File: src/rtl/aes_seq_pkg.sv
// Shared types and sizes for the AES-128 decryption block sequencer.
// Imported by the byte shifter and the sequencer top.
package aes_seq_pkg;

  localparam int BYTES_PER_BLOCK = 16;
  localparam int BLOCK_W         = 128;

  typedef enum logic [1:0] {
    COLLECT = 2'd0,
    START   = 2'd1,
    WAIT    = 2'd2,
    EMIT    = 2'd3
  } seq_state_e;

endpackage

File: src/rtl/aes_byte_shifter.sv
// 128-bit register with parallel load and byte-wide shift-left.
// A shift-in pushes byte_in into [7:0]; a shift-out pushes zeros.
module aes_byte_shifter
  import aes_seq_pkg::*;
(
  input  logic               clk,
  input  logic               rst,
  input  logic               load,
  input  logic [BLOCK_W-1:0] load_data,
  input  logic               shift_in,
  input  logic [7:0]         byte_in,
  input  logic               shift_out,
  output logic [BLOCK_W-1:0] data
);

  logic [BLOCK_W-1:0] data_reg;
  logic [BLOCK_W-1:0] shifted;

  // Each byte lane takes the lane below it; lane 0 is the entry point.
  genvar gi;
  generate
    for (gi = 1; gi < BYTES_PER_BLOCK; gi++) begin : g_lane
      assign shifted[8*gi +: 8] = data_reg[8*(gi-1) +: 8];
    end
  endgenerate
  assign shifted[7:0] = shift_in ? byte_in : 8'h00;

  always_ff @(posedge clk or posedge rst) begin
    if (rst) begin
      data_reg <= '0;
    end else if (load) begin
      data_reg <= load_data;
    end else if (shift_in || shift_out) begin
      data_reg <= shifted;
    end
  end

  assign data = data_reg;

endmodule

File: src/rtl/aes_dec_block_sequencer.sv
// Feeds 16-byte ciphertext blocks into the AES-128 decryption core and
// serialises the resulting plaintext back out, counting blocks per sector.
module aes_dec_block_sequencer
  import aes_seq_pkg::*;
#(
  parameter int BLOCKS_PER_SECTOR = 32
) (
  input  logic               clk,
  input  logic               rst,
  input  logic [7:0]         in_data,
  input  logic               in_valid,
  output logic               in_ready,
  output logic [7:0]         out_data,
  output logic               out_valid,
  input  logic               out_ready,
  input  logic [BLOCK_W-1:0] key_in,
  input  logic               key_load,
  output logic               key_err,
  output logic [BLOCK_W-1:0] aes_text,
  output logic [BLOCK_W-1:0] aes_key,
  output logic               aes_decrypt,
  input  logic               aes_done,
  input  logic [BLOCK_W-1:0] aes_dout,
  output logic               busy,
  output logic               sector_done
);

  localparam int SEC_W = (BLOCKS_PER_SECTOR > 1) ? $clog2(BLOCKS_PER_SECTOR) : 1;
  localparam logic [SEC_W-1:0] SEC_LAST = SEC_W'(BLOCKS_PER_SECTOR - 1);

  seq_state_e         state_reg;
  logic [3:0]         byte_cnt_reg;
  logic [SEC_W-1:0]   sec_cnt_reg;
  logic               done_q_reg;
  logic               in_ready_reg;
  logic               aes_decrypt_reg;
  logic               out_valid_reg;
  logic               busy_reg;
  logic               key_err_reg;
  logic               sector_done_reg;
  logic [BLOCK_W-1:0] aes_key_reg;
  logic [BLOCK_W-1:0] out_block;

  logic in_fire;
  logic out_fire;
  logic last_byte;
  logic done_rise;
  logic capture;
  logic key_ok;

  assign in_fire   = in_valid && in_ready_reg && (state_reg == COLLECT);
  assign out_fire  = out_valid_reg && out_ready;
  assign last_byte = (byte_cnt_reg == 4'd15);
  // Only a fresh edge counts, so a done level left over from the last block is ignored.
  assign done_rise = aes_done && !done_q_reg;
  assign capture   = (state_reg == WAIT) && done_rise;
  assign key_ok    = (state_reg == COLLECT) && (byte_cnt_reg == 4'd0) && !in_fire;

  aes_byte_shifter u_in_shift (
    .clk       (clk),
    .rst       (rst),
    .load      (1'b0),
    .load_data ('0),
    .shift_in  (in_fire),
    .byte_in   (in_data),
    .shift_out (1'b0),
    .data      (aes_text)
  );

  aes_byte_shifter u_out_shift (
    .clk       (clk),
    .rst       (rst),
    .load      (capture),
    .load_data (aes_dout),
    .shift_in  (1'b0),
    .byte_in   (8'h00),
    .shift_out (out_fire),
    .data      (out_block)
  );

  always_ff @(posedge clk or posedge rst) begin
    if (rst) begin
      state_reg       <= COLLECT;
      byte_cnt_reg    <= '0;
      sec_cnt_reg     <= '0;
      done_q_reg      <= 1'b0;
      in_ready_reg    <= 1'b0;
      aes_decrypt_reg <= 1'b0;
      out_valid_reg   <= 1'b0;
      busy_reg        <= 1'b0;
      key_err_reg     <= 1'b0;
      sector_done_reg <= 1'b0;
      aes_key_reg     <= '0;
    end else begin
      aes_decrypt_reg <= 1'b0;
      key_err_reg     <= 1'b0;
      sector_done_reg <= 1'b0;
      done_q_reg      <= aes_done;

      if (key_load) begin
        if (key_ok) aes_key_reg <= key_in;
        else        key_err_reg <= 1'b1;
      end

      case (state_reg)
        COLLECT: begin
          in_ready_reg <= 1'b1;
          if (in_fire) begin
            if (last_byte) begin
              byte_cnt_reg    <= '0;
              state_reg       <= START;
              in_ready_reg    <= 1'b0;
              aes_decrypt_reg <= 1'b1;
              busy_reg        <= 1'b1;
            end else begin
              byte_cnt_reg <= byte_cnt_reg + 4'd1;
            end
          end
        end
        START: begin
          state_reg <= WAIT;
        end
        WAIT: begin
          if (done_rise) begin
            state_reg     <= EMIT;
            busy_reg      <= 1'b0;
            out_valid_reg <= 1'b1;
          end
        end
        EMIT: begin
          if (out_fire) begin
            if (last_byte) begin
              byte_cnt_reg  <= '0;
              state_reg     <= COLLECT;
              out_valid_reg <= 1'b0;
              in_ready_reg  <= 1'b1;
              if (sec_cnt_reg == SEC_LAST) begin
                sec_cnt_reg     <= '0;
                sector_done_reg <= 1'b1;
              end else begin
                sec_cnt_reg <= sec_cnt_reg + 1'b1;
              end
            end else begin
              byte_cnt_reg <= byte_cnt_reg + 4'd1;
            end
          end
        end
        default: state_reg <= COLLECT;
      endcase
    end
  end

  assign in_ready    = in_ready_reg;
  assign out_valid   = out_valid_reg;
  assign out_data    = out_block[BLOCK_W-1 -: 8];
  assign aes_key     = aes_key_reg;
  assign aes_decrypt = aes_decrypt_reg;
  assign busy        = busy_reg;
  assign key_err     = key_err_reg;
  assign sector_done = sector_done_reg;

endmodule

File: config.mk
export PLATFORM = ihp-sg13g2
export DESIGN_NAME = aes_dec_block_sequencer
export DESIGN_NICKNAME = d
export VERILOG_FILES = /design/src/rtl/aes_seq_pkg.sv /design/src/rtl/aes_byte_shifter.sv /design/src/rtl/aes_dec_block_sequencer.sv
export SDC_FILE = /design/constraint.sdc
export NUM_CORES = 1
export LEC_CHECK = 0
export ABC_AREA = 0
export BUFFER_PORTS_ARGS = -buffer_cell sg13g2_buf_1
export CORE_MARGIN = 25
export CORE_UTILIZATION = 52
export CTS_CLUSTER_SIZE = 7
export DETAILED_ROUTE_END_ITERATION = 12
export PLACE_DENSITY = 0.86
export SETUP_SLACK_MARGIN = 0.02
export SLEW_MARGIN = 20
export SYNTH_ARGS = -nofsm -noshare
export SYNTH_HDL_FRONTEND = slang
export SYNTH_SLANG_ARGS = --single-unit
export TNS_END_PERCENT = 50
File: constraint.sdc
create_clock -name clk -period 9.3 [get_ports clk]
set_input_delay 0.465 -clock clk [delete_from_list [all_inputs] [get_ports clk]]
set_output_delay 0.465 -clock clk [all_outputs]
set_load 0.005 [all_outputs]
Yosys cells after proc, flatten, opt, wreduce, memory -nomap -nowiden
Cells that the tools add are included.
{ "word_totals": {"ff_bits": 402, "latch_bits": 0, "mem_bits_rw": 0, "romBits": 0, "wordCells": 81, "mem_count": 0} }
{ "op_classes": {"addsub": 2, "multipliers": 0, "n_div": 0, "magnitude_cmp": 0, "eq_ne": 10, "n_shift": 0, "muxes": 34, "bitwise": 0, "reduce_logical": 22} }
{ "ops": {"columns": ["operator", "n"], "rows": [
  ["128-bit 2-to-1 mux", 2],
  ["1-bit 2-to-1 mux", 18],
  ["4-bit 2-to-1 mux", 3],
  ["2-bit 2-to-1 mux", 5],
  ["2-bit != test, second input constant", 5],
  ["3-bit AND reduction", 3],
  ["2-bit case mux with 4 select lines", 1],
  ["4-bit case mux with 2 select lines", 1],
  ["4-bit AND reduction", 2],
  ["2-bit nonzero test", 4],
  ["1-bit logical AND", 7],
  ["1-bit case mux with 2 select lines", 3],
  ["5-bit by 1-bit adder with 5-bit output, second input constant", 1],
  ["5-bit == test, second input constant", 1],
  ["5-bit 2-to-1 mux", 1],
  ["5-bit AND reduction", 1],
  ["4-bit by 1-bit adder with 4-bit output, second input constant", 1],
  ["2-bit == test, second input constant", 2],
  ["4-bit == test, second input constant", 1],
  ["4-bit logical NOT", 1],
  ["2-bit by 1-bit == test with 1-bit output, second input constant", 1],
  ["1-bit logical NOT", 2],
  ["2-bit logical NOT", 1],
  ["2-bit AND reduction", 1]
]} }

Logic depth before layout (Yosys ltp)
Gate-level depths: netlist of the first run.
{ "depth": {"ltp_word": 6, "mapped_depth": 7, "depth_no_buf": 4} }

Hierarchy
A second synthesis of the first run with hierarchy kept.
{ "hier_totals": {"hier_cells": 1206, "area_unflattened_um2": 33937.7} }
{ "by_module_without_submodules": {"columns": ["module", "instances", "cells_per_inst", "area_each_um2", "seq_area_each_um2"], "rows": [
  ["aes_byte_shifter", 2, 433, 11668.1, 6270.6],
  ["aes_dec_block_sequencer", 1, 340, 10601.5, 7152.4]
]} }

Worst setup path after synthesis of the first run
Ideal clock, no wire load.
{ "synth_timing": {"path_type": "input to register", "from": "input in_valid", "to": "register u_in_shift.data_reg[107] (netlist: u_in_shift.data[107])", "setup_ps": 122, "arrival_ps": 1113, "required_ps": 9178, "setup_slack_ps": 8066, "path_stages": 5, "path_buffers": 2, "cell_sequence": "nand2_1 -> nor2_1 -> buf_2 -> buf_4 -> mux2_1"} }
{ "synth_between": {"elab_chain_len": 2} }
{ "synth_rtl": {"columns": ["item", "line_no", "text"], "rows": [
  ["from (decl)", "aes_dec_block_sequencer.sv:11", "input logic in_valid,"],
  ["1-bit logical AND (2 in series)", "aes_dec_block_sequencer.sv:51", "assign in_fire = in_valid && in_ready_reg && (state_reg == COLLECT);"],
  ["to (signal assigned)", "aes_byte_shifter.sv:32", "data_reg <= load_data;"],
  ["to (signal assigned)", "aes_byte_shifter.sv:34", "data_reg <= shifted;"],
  ["to (decl)", "aes_byte_shifter.sv:16", "logic [BLOCK_W-1:0] data_reg;"]
]} }
No other way between the ends.
A chain may end at the register's enable or synchronous reset.

Worst setup path in the final report of the first run
{ "layout_timing": {"from": "register byte_cnt_reg[0]", "to": "register aes_key_reg[91] (netlist: aes_key[91])"} }
{ "layout_between": {"elab_chain_len": 4} }
{ "layout_rtl": {"columns": ["item", "line_no", "text"], "rows": [
  ["from (decl)", "aes_dec_block_sequencer.sv:32", "logic [3:0] byte_cnt_reg;"],
  ["from (signal assigned)", "aes_dec_block_sequencer.sv:116", "byte_cnt_reg <= byte_cnt_reg + 4'd1;"],
  ["from (signal assigned)", "aes_dec_block_sequencer.sv:144", "byte_cnt_reg <= byte_cnt_reg + 4'd1;"],
  ["4-bit logical NOT", "aes_dec_block_sequencer.sv:57", "assign key_ok = (state_reg == COLLECT) && (byte_cnt_reg == 4'd0) && !in_fire;"],
  ["1-bit logical AND (2 in series)", "aes_dec_block_sequencer.sv:57", null],
  ["2-bit AND reduction (no line)", null, null],
  ["to (signal assigned)", "aes_dec_block_sequencer.sv:101", "if (key_ok) aes_key_reg <= key_in;"],
  ["to (decl)", "aes_dec_block_sequencer.sv:41", "logic [BLOCK_W-1:0] aes_key_reg;"]
]} }
No other way between the ends.

==> impl_metrics.json, run 1 <==
{
  "power.density_nw_per_um2": 133,
  "violations": "max-fanout violations",
  "hold_start": "aes_done",
  "avgSynthCellArea_um2": 23.4,
  "drtPass1Iterations": 5,
  "slew_violations": 0,
  "cp_cell_sequence": "nor4_2 > nand4_1 > buf_1 > buf_1 > buf_1 > buf_1 > buf_1 > buf_1 > buf_1 > mux2_1",
  "period_share": 0.290,
  "drc": 0,
  "worst_setup_path_end_kind": "flop",
  "die_area_um2": 85200,
  "start_kind": "flop",
  "yosysWarnings": 1,
  "pin_count": 540,
  "hp-class": "in -> reg",
  "cts.reportedPaths.clkPinSlew_ps": 20,
  "hold_viol": 0,
  "critical_path.top_delay_family": "buffers and inverters",
  "place_congestion": 0.644,
  "drtAntennaViolNets": 0,
  "clk_path_buf_depth": 3,
  "fin_crit_ps": 2690,
  "insertion_delay_ps": 390,
  "cts_tree": "done",
  "max_stage_delay_ps": 490,
  "numCtsBuffers": 75,
  "std_cell_rows": 63,
  "tightestPinTransition_ps": 528,
  "portBuffers": 539,
  "die_x_um": 292,
  "status": "finished with violations",
  "drv_fanout": 1,
  "grt_pass1_wl_um": 110000,
  "grt_overflow": 0,
  "seq_power_share": 0.553,
  "drv_cap": 0,
  "fin_worst_skew_ps": 7.24,
  "leakagePower_nw": 1540,
  "area_delta_synth_final_pct": 25.1,
  "crit_top_cell": "buf_1",
  "cts_resized": 0,
  "grt_util_metal4": 0.00606,
  "postCtsSetupBuffers": 0,
  "rsz0062_at_grt": "false",
  "fmax_ghz": 0.371,
  "initial_core_util": 0.529,
  "grt_max_degree": 17,
  "busiest_layer": "Metal2",
  "wl_per_cell_um": 38.1,
  "critPathRequiredTime_ps": 9560,
  "arrival_ps": 2960,
  "critPathKind": "reg -> reg",
  "synth_area_leaders": "dfrbpq_1 (65%), mux2_1 (15%), a21oi_1 (7.2%)",
  "synth_top_area_frac": 0.647,
  "worst-path-max-fanout": 8,
  "p_comb_frac": 0.086,
  "pwr-share-clk": 0.361,
  "n_antenna_cell": 0,
  "layout-drive-gt1-share": 0.0417,
  "critPathBufInv": 7,
  "routed_wl_um": 76700,
  "antenna_found_initial": 0,
  "via_per_inst": 6.33,
  "finalSetupTns_ps": 0,
  "peakVddDrop_mv": 2.27,
  "cts.sinks": 402,
  "grt_util_metal2": 0.301,
  "setup_violations": 0,
  "ys_ff_latch": 402,
  "die_y_um": 292,
  "ys_types": 24,
  "grt_pass1_vias": 13221,
  "synth.yosys.seq_area_share": 0.647,
  "power.switching_w": 0.000900,
  "crit_path_start": "byte_cnt_reg[0]",
  "metal3_usage": 0.166,
  "root_buffer": "buf_8",
  "swShare": 0.178,
  "multi_input_comb_area_um2": 9380,
  "nNetsFinal": 2280,
  "cts_hold_buf": 0,
  "taps": 0,
  "num_vias": 12753,
  "seq_area_um2": 19700,
  "drt_iter0_markers": 986,
  "slowest_stage": "nand4_1",
  "syn_nets": 1573,
  "dpl.hpwl_um": 60500,
  "netlist_area_um2": 30400,
  "final_cell_count_no_fill": 2015,
  "n_fill_cell": 2440,
  "p_int_w": 0.00416,
  "core_um2": 57500,
  "relSlewSlack": 0.789,
  "netlist_instances": 1303,
  "yosysTopAreaCell": "dfrbpq_1",
  "timing.rr.start": "byte_cnt_reg[0]",
  "h-tree-depth": 4,
  "track_usage": 0.115,
  "placedCellCount": 1933
}
[cell families (layout without fill, tap and decap cells)]
| kind of cell | Yosys count | after routing | share of synthesized area |
|---|---|---|---|
| buf+inv | 106 | 818 | 0.0444 |
| xor+xnor | 9 | 9 | 0.00429 |
| simple gates | 276 | 276 | 0.0756 |
| mux | 256 | 256 | 0.153 |
| flops | 402 | 402 | 0.647 |
| compound gates | 254 | 254 | 0.0758 |
[area by class of cell]
type / instances / share of cell area
clock inverter: 1 / 0.000286
clock buffer: 81 / 0.0960
inverter: 11 / 0.00157
multi-input combinational: 795 / 0.247
sequential: 402 / 0.517
timing repair buffer: 725 / 0.138
[placed cells by master, fill, tap and decap left out, drive strengths merged, types with 2 or more instances in the layout]
master,count
buf,806
dfrbpq,402
mux2,256
a21oi,242
nor2,125
and2,123
inv,12
nand3,11
o21ai,11
nand4,6
xnor2,6
nand2,4
xor2,3
or2,2
nor3,2
[routing by layer]
| metal | routed length, um | up-vias |
|---|---|---|
| Metal1 | - | 6226 |
| Metal5 | 0 | - |
| Metal2 | 42400 | 6167 |
| Metal3 | 31400 | 360 |
| Metal4 | 2930 | 0 |
[stage by stage]
step | util | hold slack [ps] | instance area [um^2] | setup slack, ps | total power (W)
3_3_place_gp | 0.598 | 272 | 34400 | 6630 | 0.00321
5_1_grt | 0.662 | 133 | 38100 | 6420 | 0.00520
3_5_place_dp | 0.598 | 273 | 34400 | 6520 | 0.00324
4_1_cts | 0.662 | 142 | 38100 | 6600 | 0.00506
2_1_floorplan | - | 255 | 30400 | 1870 | 0.00314
6_report | 0.662 | 180 | 38100 | 6610 | 0.00506
[worst paths after layout]
| kind | endpoint | slack, ps | cells past startpoint |
|---|---|---|---|
| max in group asynchronous | aes_key[12] | 7140 | 10 |
| hold / removal | done_q_reg | 180 | 1 |
| hold reg to reg | sec_cnt_reg[4] | 280 | 1 |
| min in group asynchronous | u_out_shift.data[17] | 460 | 2 |
| setup / recovery | aes_key[91] | 6610 | 10 |
| setup reg to reg | aes_key[91] | 6610 | 10 |
[power by group through the flow]
stage | combinational, W | sequential, W | clock [W]
final | 0.000437 | 0.00280 | 0.00182
after global placement | 0.000406 | 0.00280 | 0
after floorplan | 0.000307 | 0.00283 | 0
after CTS | 0.000433 | 0.00280 | 0.00183
after global routing | 0.000486 | 0.00282 | 0.00189
after detailed placement | 0.000425 | 0.00281 | 0
[synth_stat cells (all sizes together)]
| cell type | number |
|---|---|
| nand4 | 6 |
| and2 | 123 |
| dfrbpq | 402 |
| nor2 | 125 |
| or2 | 2 |
| nand2 | 4 |
| nand3 | 11 |
| mux2 | 256 |
| inv | 11 |
| xnor2 | 6 |
| nand3b | 1 |
| a21oi | 242 |
| buf | 95 |
| o21ai | 11 |
| xor2 | 3 |
| nor4 | 1 |
| nor3 | 2 |
| nor2b | 1 |
| a21o | 1 |
(Power assumes the default switching activity.)
==> run 2, diff against run 1 <==
clock period = 2.65 ns   (was 9.3 ns; I/O delays follow)
==> run 2 against run 1 <==
- the run still ends with max-fanout violations unresolved
- first-iteration DRC count is 61% higher
- sequential power grew to 3.5 times the previous value
- critical path depth is 3 lower
- fmax is 57% higher
- non-clock buffer count is 279 higher
- register-to-register slack worse by 5700 ps
- combinational power grew to 4.4 times the previous value
- flip-flop and latch count stayed put
- cell count is 14% higher
- wire length is 28% higher
- clock skew is 0.88 ps higher
==> impl_metrics.json, run 2 (synthesized netlist as in run 1, its figures left out) <==
{
  "status": "finished with violations",
  "violations": "max-fanout violations",
  "grt_pass1_vias": 15182,
  "num_vias": 15342,
  "std_cell_rows": 63,
  "n_antenna_cell": 0,
  "worst-path-max-fanout": 8,
  "power.density_nw_per_um2": 430,
  "grt_overflow": 0,
  "routed_wl_um": 97900,
  "place_congestion": 0.637,
  "critical_path.top_delay_family": "buffers and inverters",
  "finalSetupTns_ps": 0,
  "hold_viol": 0,
  "critPathKind": "reg -> reg",
  "period_share": 0.649,
  "path_depth": 7,
  "insertion_delay_ps": 390,
  "numCtsBuffers": 75,
  "taps": 0,
  "postCtsSetupBuffers": 0,
  "fin_worst_skew_ps": 8.12,
  "crit_top_cell": "buf_1",
  "nNetsFinal": 2559,
  "cts.sinks": 402,
  "dpl.hpwl_um": 61000,
  "drv_fanout": 1,
  "fin_crit_ps": 1720,
  "arrival_ps": 1980,
  "worst_setup_path_end_kind": "flop",
  "mostFrequentLayoutCell": "buf_1",
  "core_um2": 57500,
  "initial_core_util": 0.529,
  "leakagePower_nw": 1380,
  "portBuffers": 539,
  "drv_cap": 0,
  "rsz0062_at_grt": "false",
  "drt_iter0_markers": 1591,
  "root_buffer": "buf_8",
  "track_usage": 0.147,
  "start_kind": "flop",
  "layout-drive-gt1-share": 0.0405,
  "cp_cell_sequence": "nor4_2 > nand4_1 > buf_4 > buf_1 > buf_1 > buf_1 > mux2_1",
  "setup_violations": 0,
  "antenna_found_initial": 0,
  "die_y_um": 292,
  "postLayoutCellArea_um2": 42500,
  "cts_resized": 0,
  "clk_path_buf_depth": 3,
  "max_stage_delay_ps": 250,
  "critPathBufInv": 4,
  "slew_violations": 0,
  "pin_count": 540,
  "slowest_stage": "buf_1",
  "wl_per_cell_um": 42.7,
  "final_cell_mix": "buf_1 (729), dfrbpq_1 (402), dlygate4sd3_1 (267)",
  "grt_max_degree": 17,
  "die_x_um": 292,
  "cts.reportedPaths.clkPinSlew_ps": 20,
  "area_delta_synth_final_pct": 39.8,
  "die_area_um2": 85200,
  "holdPathStages": 3,
  "cts_tree": "done",
  "via_per_inst": 6.69,
  "peakVddDrop_mv": 4.94,
  "fmax_ghz": 0.581,
  "hp-class": "in -> reg",
  "drc": 0,
  "drtAntennaViolNets": 0,
  "critPathRequiredTime_ps": 2910,
  "h-tree-depth": 4,
  "grt_pass1_wl_um": 137000,
  "relSlewSlack": 0.831,
  "reg2regPathDepth": 7,
  "postPlaceCellArea_um2": 34500,
  "tightestPinTransition_ps": 425,
  "drtPass1Iterations": 4
}
[run 2: changes by cell type in the layout (fill, tap and decap cells not counted), sizes merged]
cell	delta
dlygate4sd3	+267
buf	+12
[run 2: path summary, 6_finish.rpt]
| kind | from | end | slack, ps |
|---|---|---|---|
| setup / recovery | byte_cnt_reg[0] | aes_key[64] | 930 |
| hold / removal | in_valid | aes_decrypt | 80 |
| setup reg to reg | byte_cnt_reg[0] | aes_key[64] | 930 |
| hold reg to reg | u_out_shift.data[1] | u_out_shift.data[1] | 290 |
| max in group asynchronous | rst | aes_key[111] | 1220 |
| min in group asynchronous | rst | aes_key[65] | 410 |
[run 2: worst register-to-register path, stage by stage, from the launching register on]
cell	delay (ps)
dfrbpq_1	230
nor4_2	200
nand4_1	160
buf_4	150
buf_1	180
buf_1	210
buf_1	250
mux2_1	220
[run 2: power by group]
part / internal, W / switching (W) / total (W)
Clock: 0.00441 / 0.00211 / 0.00652
Combinational: 0.000911 / 0.00100 / 0.00191
Sequential: 0.00949 / 0.000388 / 0.00988
Total: 0.0148 / 0.00350 / 0.0183
[run 2: layer usage]
| layer | wire length [um] | up-vias | share of wire | GRT usage |
|---|---|---|---|---|
| Metal1 | - | 6781 | - | - |
| Metal2 | 53200 | 7567 | 0.54 | 0.401 |
| Metal3 | 34200 | 976 | 0.35 | 0.177 |
| Metal4 | 10400 | 18 | 0.11 | 0.0359 |
| Metal5 | 71 | - | 0.00073 | 0 |
[run 2: cell type report]
class / instances / area (um^2)
inverter: 11 / 65.3
multi-input combinational: 795 / 9380
fill: 2021 / 14900
clock buffer: 81 / 3650
sequential: 402 / 19700
clock inverter: 1 / 10.9
timing repair buffer: 1004 / 9740
[run 2: timing repair]
item	CTS	global route
hold buffers	267	0
hold endpoints to repair	267	0
setup endpoints to repair	0	0
[run 2: stage by stage]
stage               hold slack, ps  setup WS [ps]  utilization  instances  power [W]
global route                  52.0            864        0.740       2294     0.0188
finish                        75.3            930        0.740       2294     0.0183
CTS                           39.1           1030        0.740       2294     0.0180
detailed placement             233           1030        0.600       1945     0.0114
global placement               230           1150        0.600       1945     0.0113
floorplan                      165            574            -       1303     0.0109
==> run 3, diff against run 2 <==
clock period = 1.8 ns   (was 2.65 ns; I/O delays follow)
==> run 3 against run 2 <==
- the flow still finishes with violations (max-fanout violations)
- design area is 0.47% higher
- count of clock-buffer cells in the layout stayed put
- sequential power is 47% higher
- register-to-register slack worse by 650 ps
- total power is 47% higher
- non-clock buffer count is 18 higher
- sequential share of layout area is 0.22 points lower
- critical path depth is 1 lower
- first-iteration DRC count is 11% higher
- cell count is 0.83% higher
- combinational power is 49% higher
- clock power is 47% higher
==> impl_metrics.json, run 3 (synthesized netlist as in run 1, its figures left out) <==
{
  "timing.rr.start": "byte_cnt_reg[0]",
  "status": "finished with violations",
  "track_usage": 0.146,
  "leakagePower_nw": 1370,
  "setup_violations": 0,
  "start_kind": "flop",
  "period_share": 0.843,
  "postCtsSetupBuffers": 0,
  "drtPass1Iterations": 5,
  "multi_input_comb_area_um2": 9380,
  "antenna_found_initial": 1,
  "rsz0062_at_grt": "false",
  "area_delta_synth_final_pct": 40.5,
  "seq_area_um2": 19700,
  "reg2regPathDepth": 6,
  "relSlewSlack": 0.881,
  "wl_per_cell_um": 42.3,
  "grt_pass1_vias": 15217,
  "worst-path-max-fanout": 8,
  "worstReg2RegEnd": "aes_key[40]",
  "cts_tree": "done",
  "fin_worst_skew_ps": 24.9,
  "hold_viol": 0,
  "std_cell_rows": 63,
  "slew_violations": 0,
  "drv_fanout": 1,
  "taps": 0,
  "arrival_ps": 1770,
  "critPathKind": "reg -> reg",
  "grt_max_degree": 17,
  "dpl.hpwl_um": 60900,
  "power.density_nw_per_um2": 631,
  "pin_count": 540,
  "initial_core_util": 0.529,
  "die_y_um": 292,
  "n_fill_cell": 2006,
  "cts.sinks": 402,
  "drv_cap": 0,
  "grt_util_metal2": 0.399,
  "cts.reportedPaths.clkPinSlew_ps": 30,
  "postLayoutCellArea_um2": 42700,
  "mostFrequentLayoutCell": "buf_1",
  "rrSetupSlack_ps": 280,
  "routed_wl_um": 97800,
  "grt_util_metal4": 0.0359,
  "final_cell_mix": "buf_1 (736), dfrbpq_1 (402), dlygate4sd3_1 (267)",
  "hold_start": "out_ready",
  "hp-class": "in -> reg",
  "violations": "max-fanout violations",
  "busiest_layer": "Metal2",
  "via_per_inst": 6.72,
  "die_x_um": 292,
  "place_congestion": 0.645,
  "h-tree-depth": 4,
  "critPathRequiredTime_ps": 2050,
  "holdPathStages": 4,
  "hold_slack_ps": 84.4,
  "core_um2": 57500,
  "insertion_delay_ps": 400,
  "fmax_ghz": 0.659,
  "die_area_um2": 85200,
  "peakVddDrop_mv": 6.26,
  "min_to": "sec_cnt_reg[4]",
  "grt_pass1_wl_um": 137000,
  "drtAntennaViolNets": 0,
  "fin_crit_ps": 1520,
  "tightestPinTransition_ps": 297,
  "portBuffers": 539,
  "drt_iter0_markers": 1770,
  "finalSetupTns_ps": 0,
  "layout-drive-gt1-share": 0.0450,
  "drc": 0,
  "grt_overflow": 0,
  "postPlaceCellArea_um2": 34700,
  "nNetsFinal": 2577,
  "root_buffer": "buf_8",
  "num_vias": 15534,
  "numCtsBuffers": 75,
  "worst_setup_path_end_kind": "flop",
  "metal3_usage": 0.179,
  "clk_path_buf_depth": 3
}
run 3: cell count changes in the layout (fill, tap and decap cells not counted):
| cell | change |
|---|---|
| inv_4 | -1 |
| buf_1 | +7 |
| buf_2 | +6 |
| inv_8 | +1 |
| buf_4 | +4 |
| antennanp | +1 |
| buf_8 | +1 |
run 3: cell type report:
cell class	count	area share
timing repair buffer	1022	0.232
sequential	402	0.461
multi-input combinational	795	0.220
inverter	11	0.00170
clock buffer	81	0.0854
antenna	1	0.000127
clock inverter	1	0.000255
run 3: repair_timing:
action / CTS / global route
hold buffers: 267 / 0
gates resized for setup: 0 / 0
endpoints found under the hold margin: 267 / 0
run 3: worst max path at each step:
stage | start | to | slack [ps] | cells past startpoint
3_5_place_dp | byte_cnt_reg[0] | aes_key[22] | 340 | 6
2_1_floorplan | rst | aes_decrypt | 620 | 1
3_3_place_gp | byte_cnt_reg[0] | aes_key[24] | 350 | 6
5_1_grt | byte_cnt_reg[0] | aes_key[100] | 140 | 6
6_report | byte_cnt_reg[0] | aes_key[40] | 280 | 6
4_1_cts | byte_cnt_reg[0] | aes_key[71] | 330 | 6
run 3: per-layer routing:
layer	vias up	wire, um
Metal5	-	63
Metal4	14	11000
Metal3	1066	34300
Metal2	7615	52400
Metal1	6839	-
run 3: power by group:
group	internal, W	switching [W]
registers	0.0140	0.000560
clock network	0.00650	0.00310
logic	0.00137	0.00147
total	0.0218	0.00513
run 3: critical path, cell delays in order (launching register included):
cell and delay [ps]:
dfrbpq_1 230, nor4_2 190, nand4_1 170, buf_2 180, buf_1 200, buf_1 190, mux2_1 220
run 3: stage by stage:
stage	utilization	worst slack, ps	std cells	power [W]
after floorplan	-	619	1303	0.0160
after global placement	0.604	354	1963	0.0166
after detailed placement	0.604	338	1963	0.0168
after CTS	0.743	328	2312	0.0265
after global routing	0.744	136	2313	0.0276
final	0.744	282	2313	0.0270
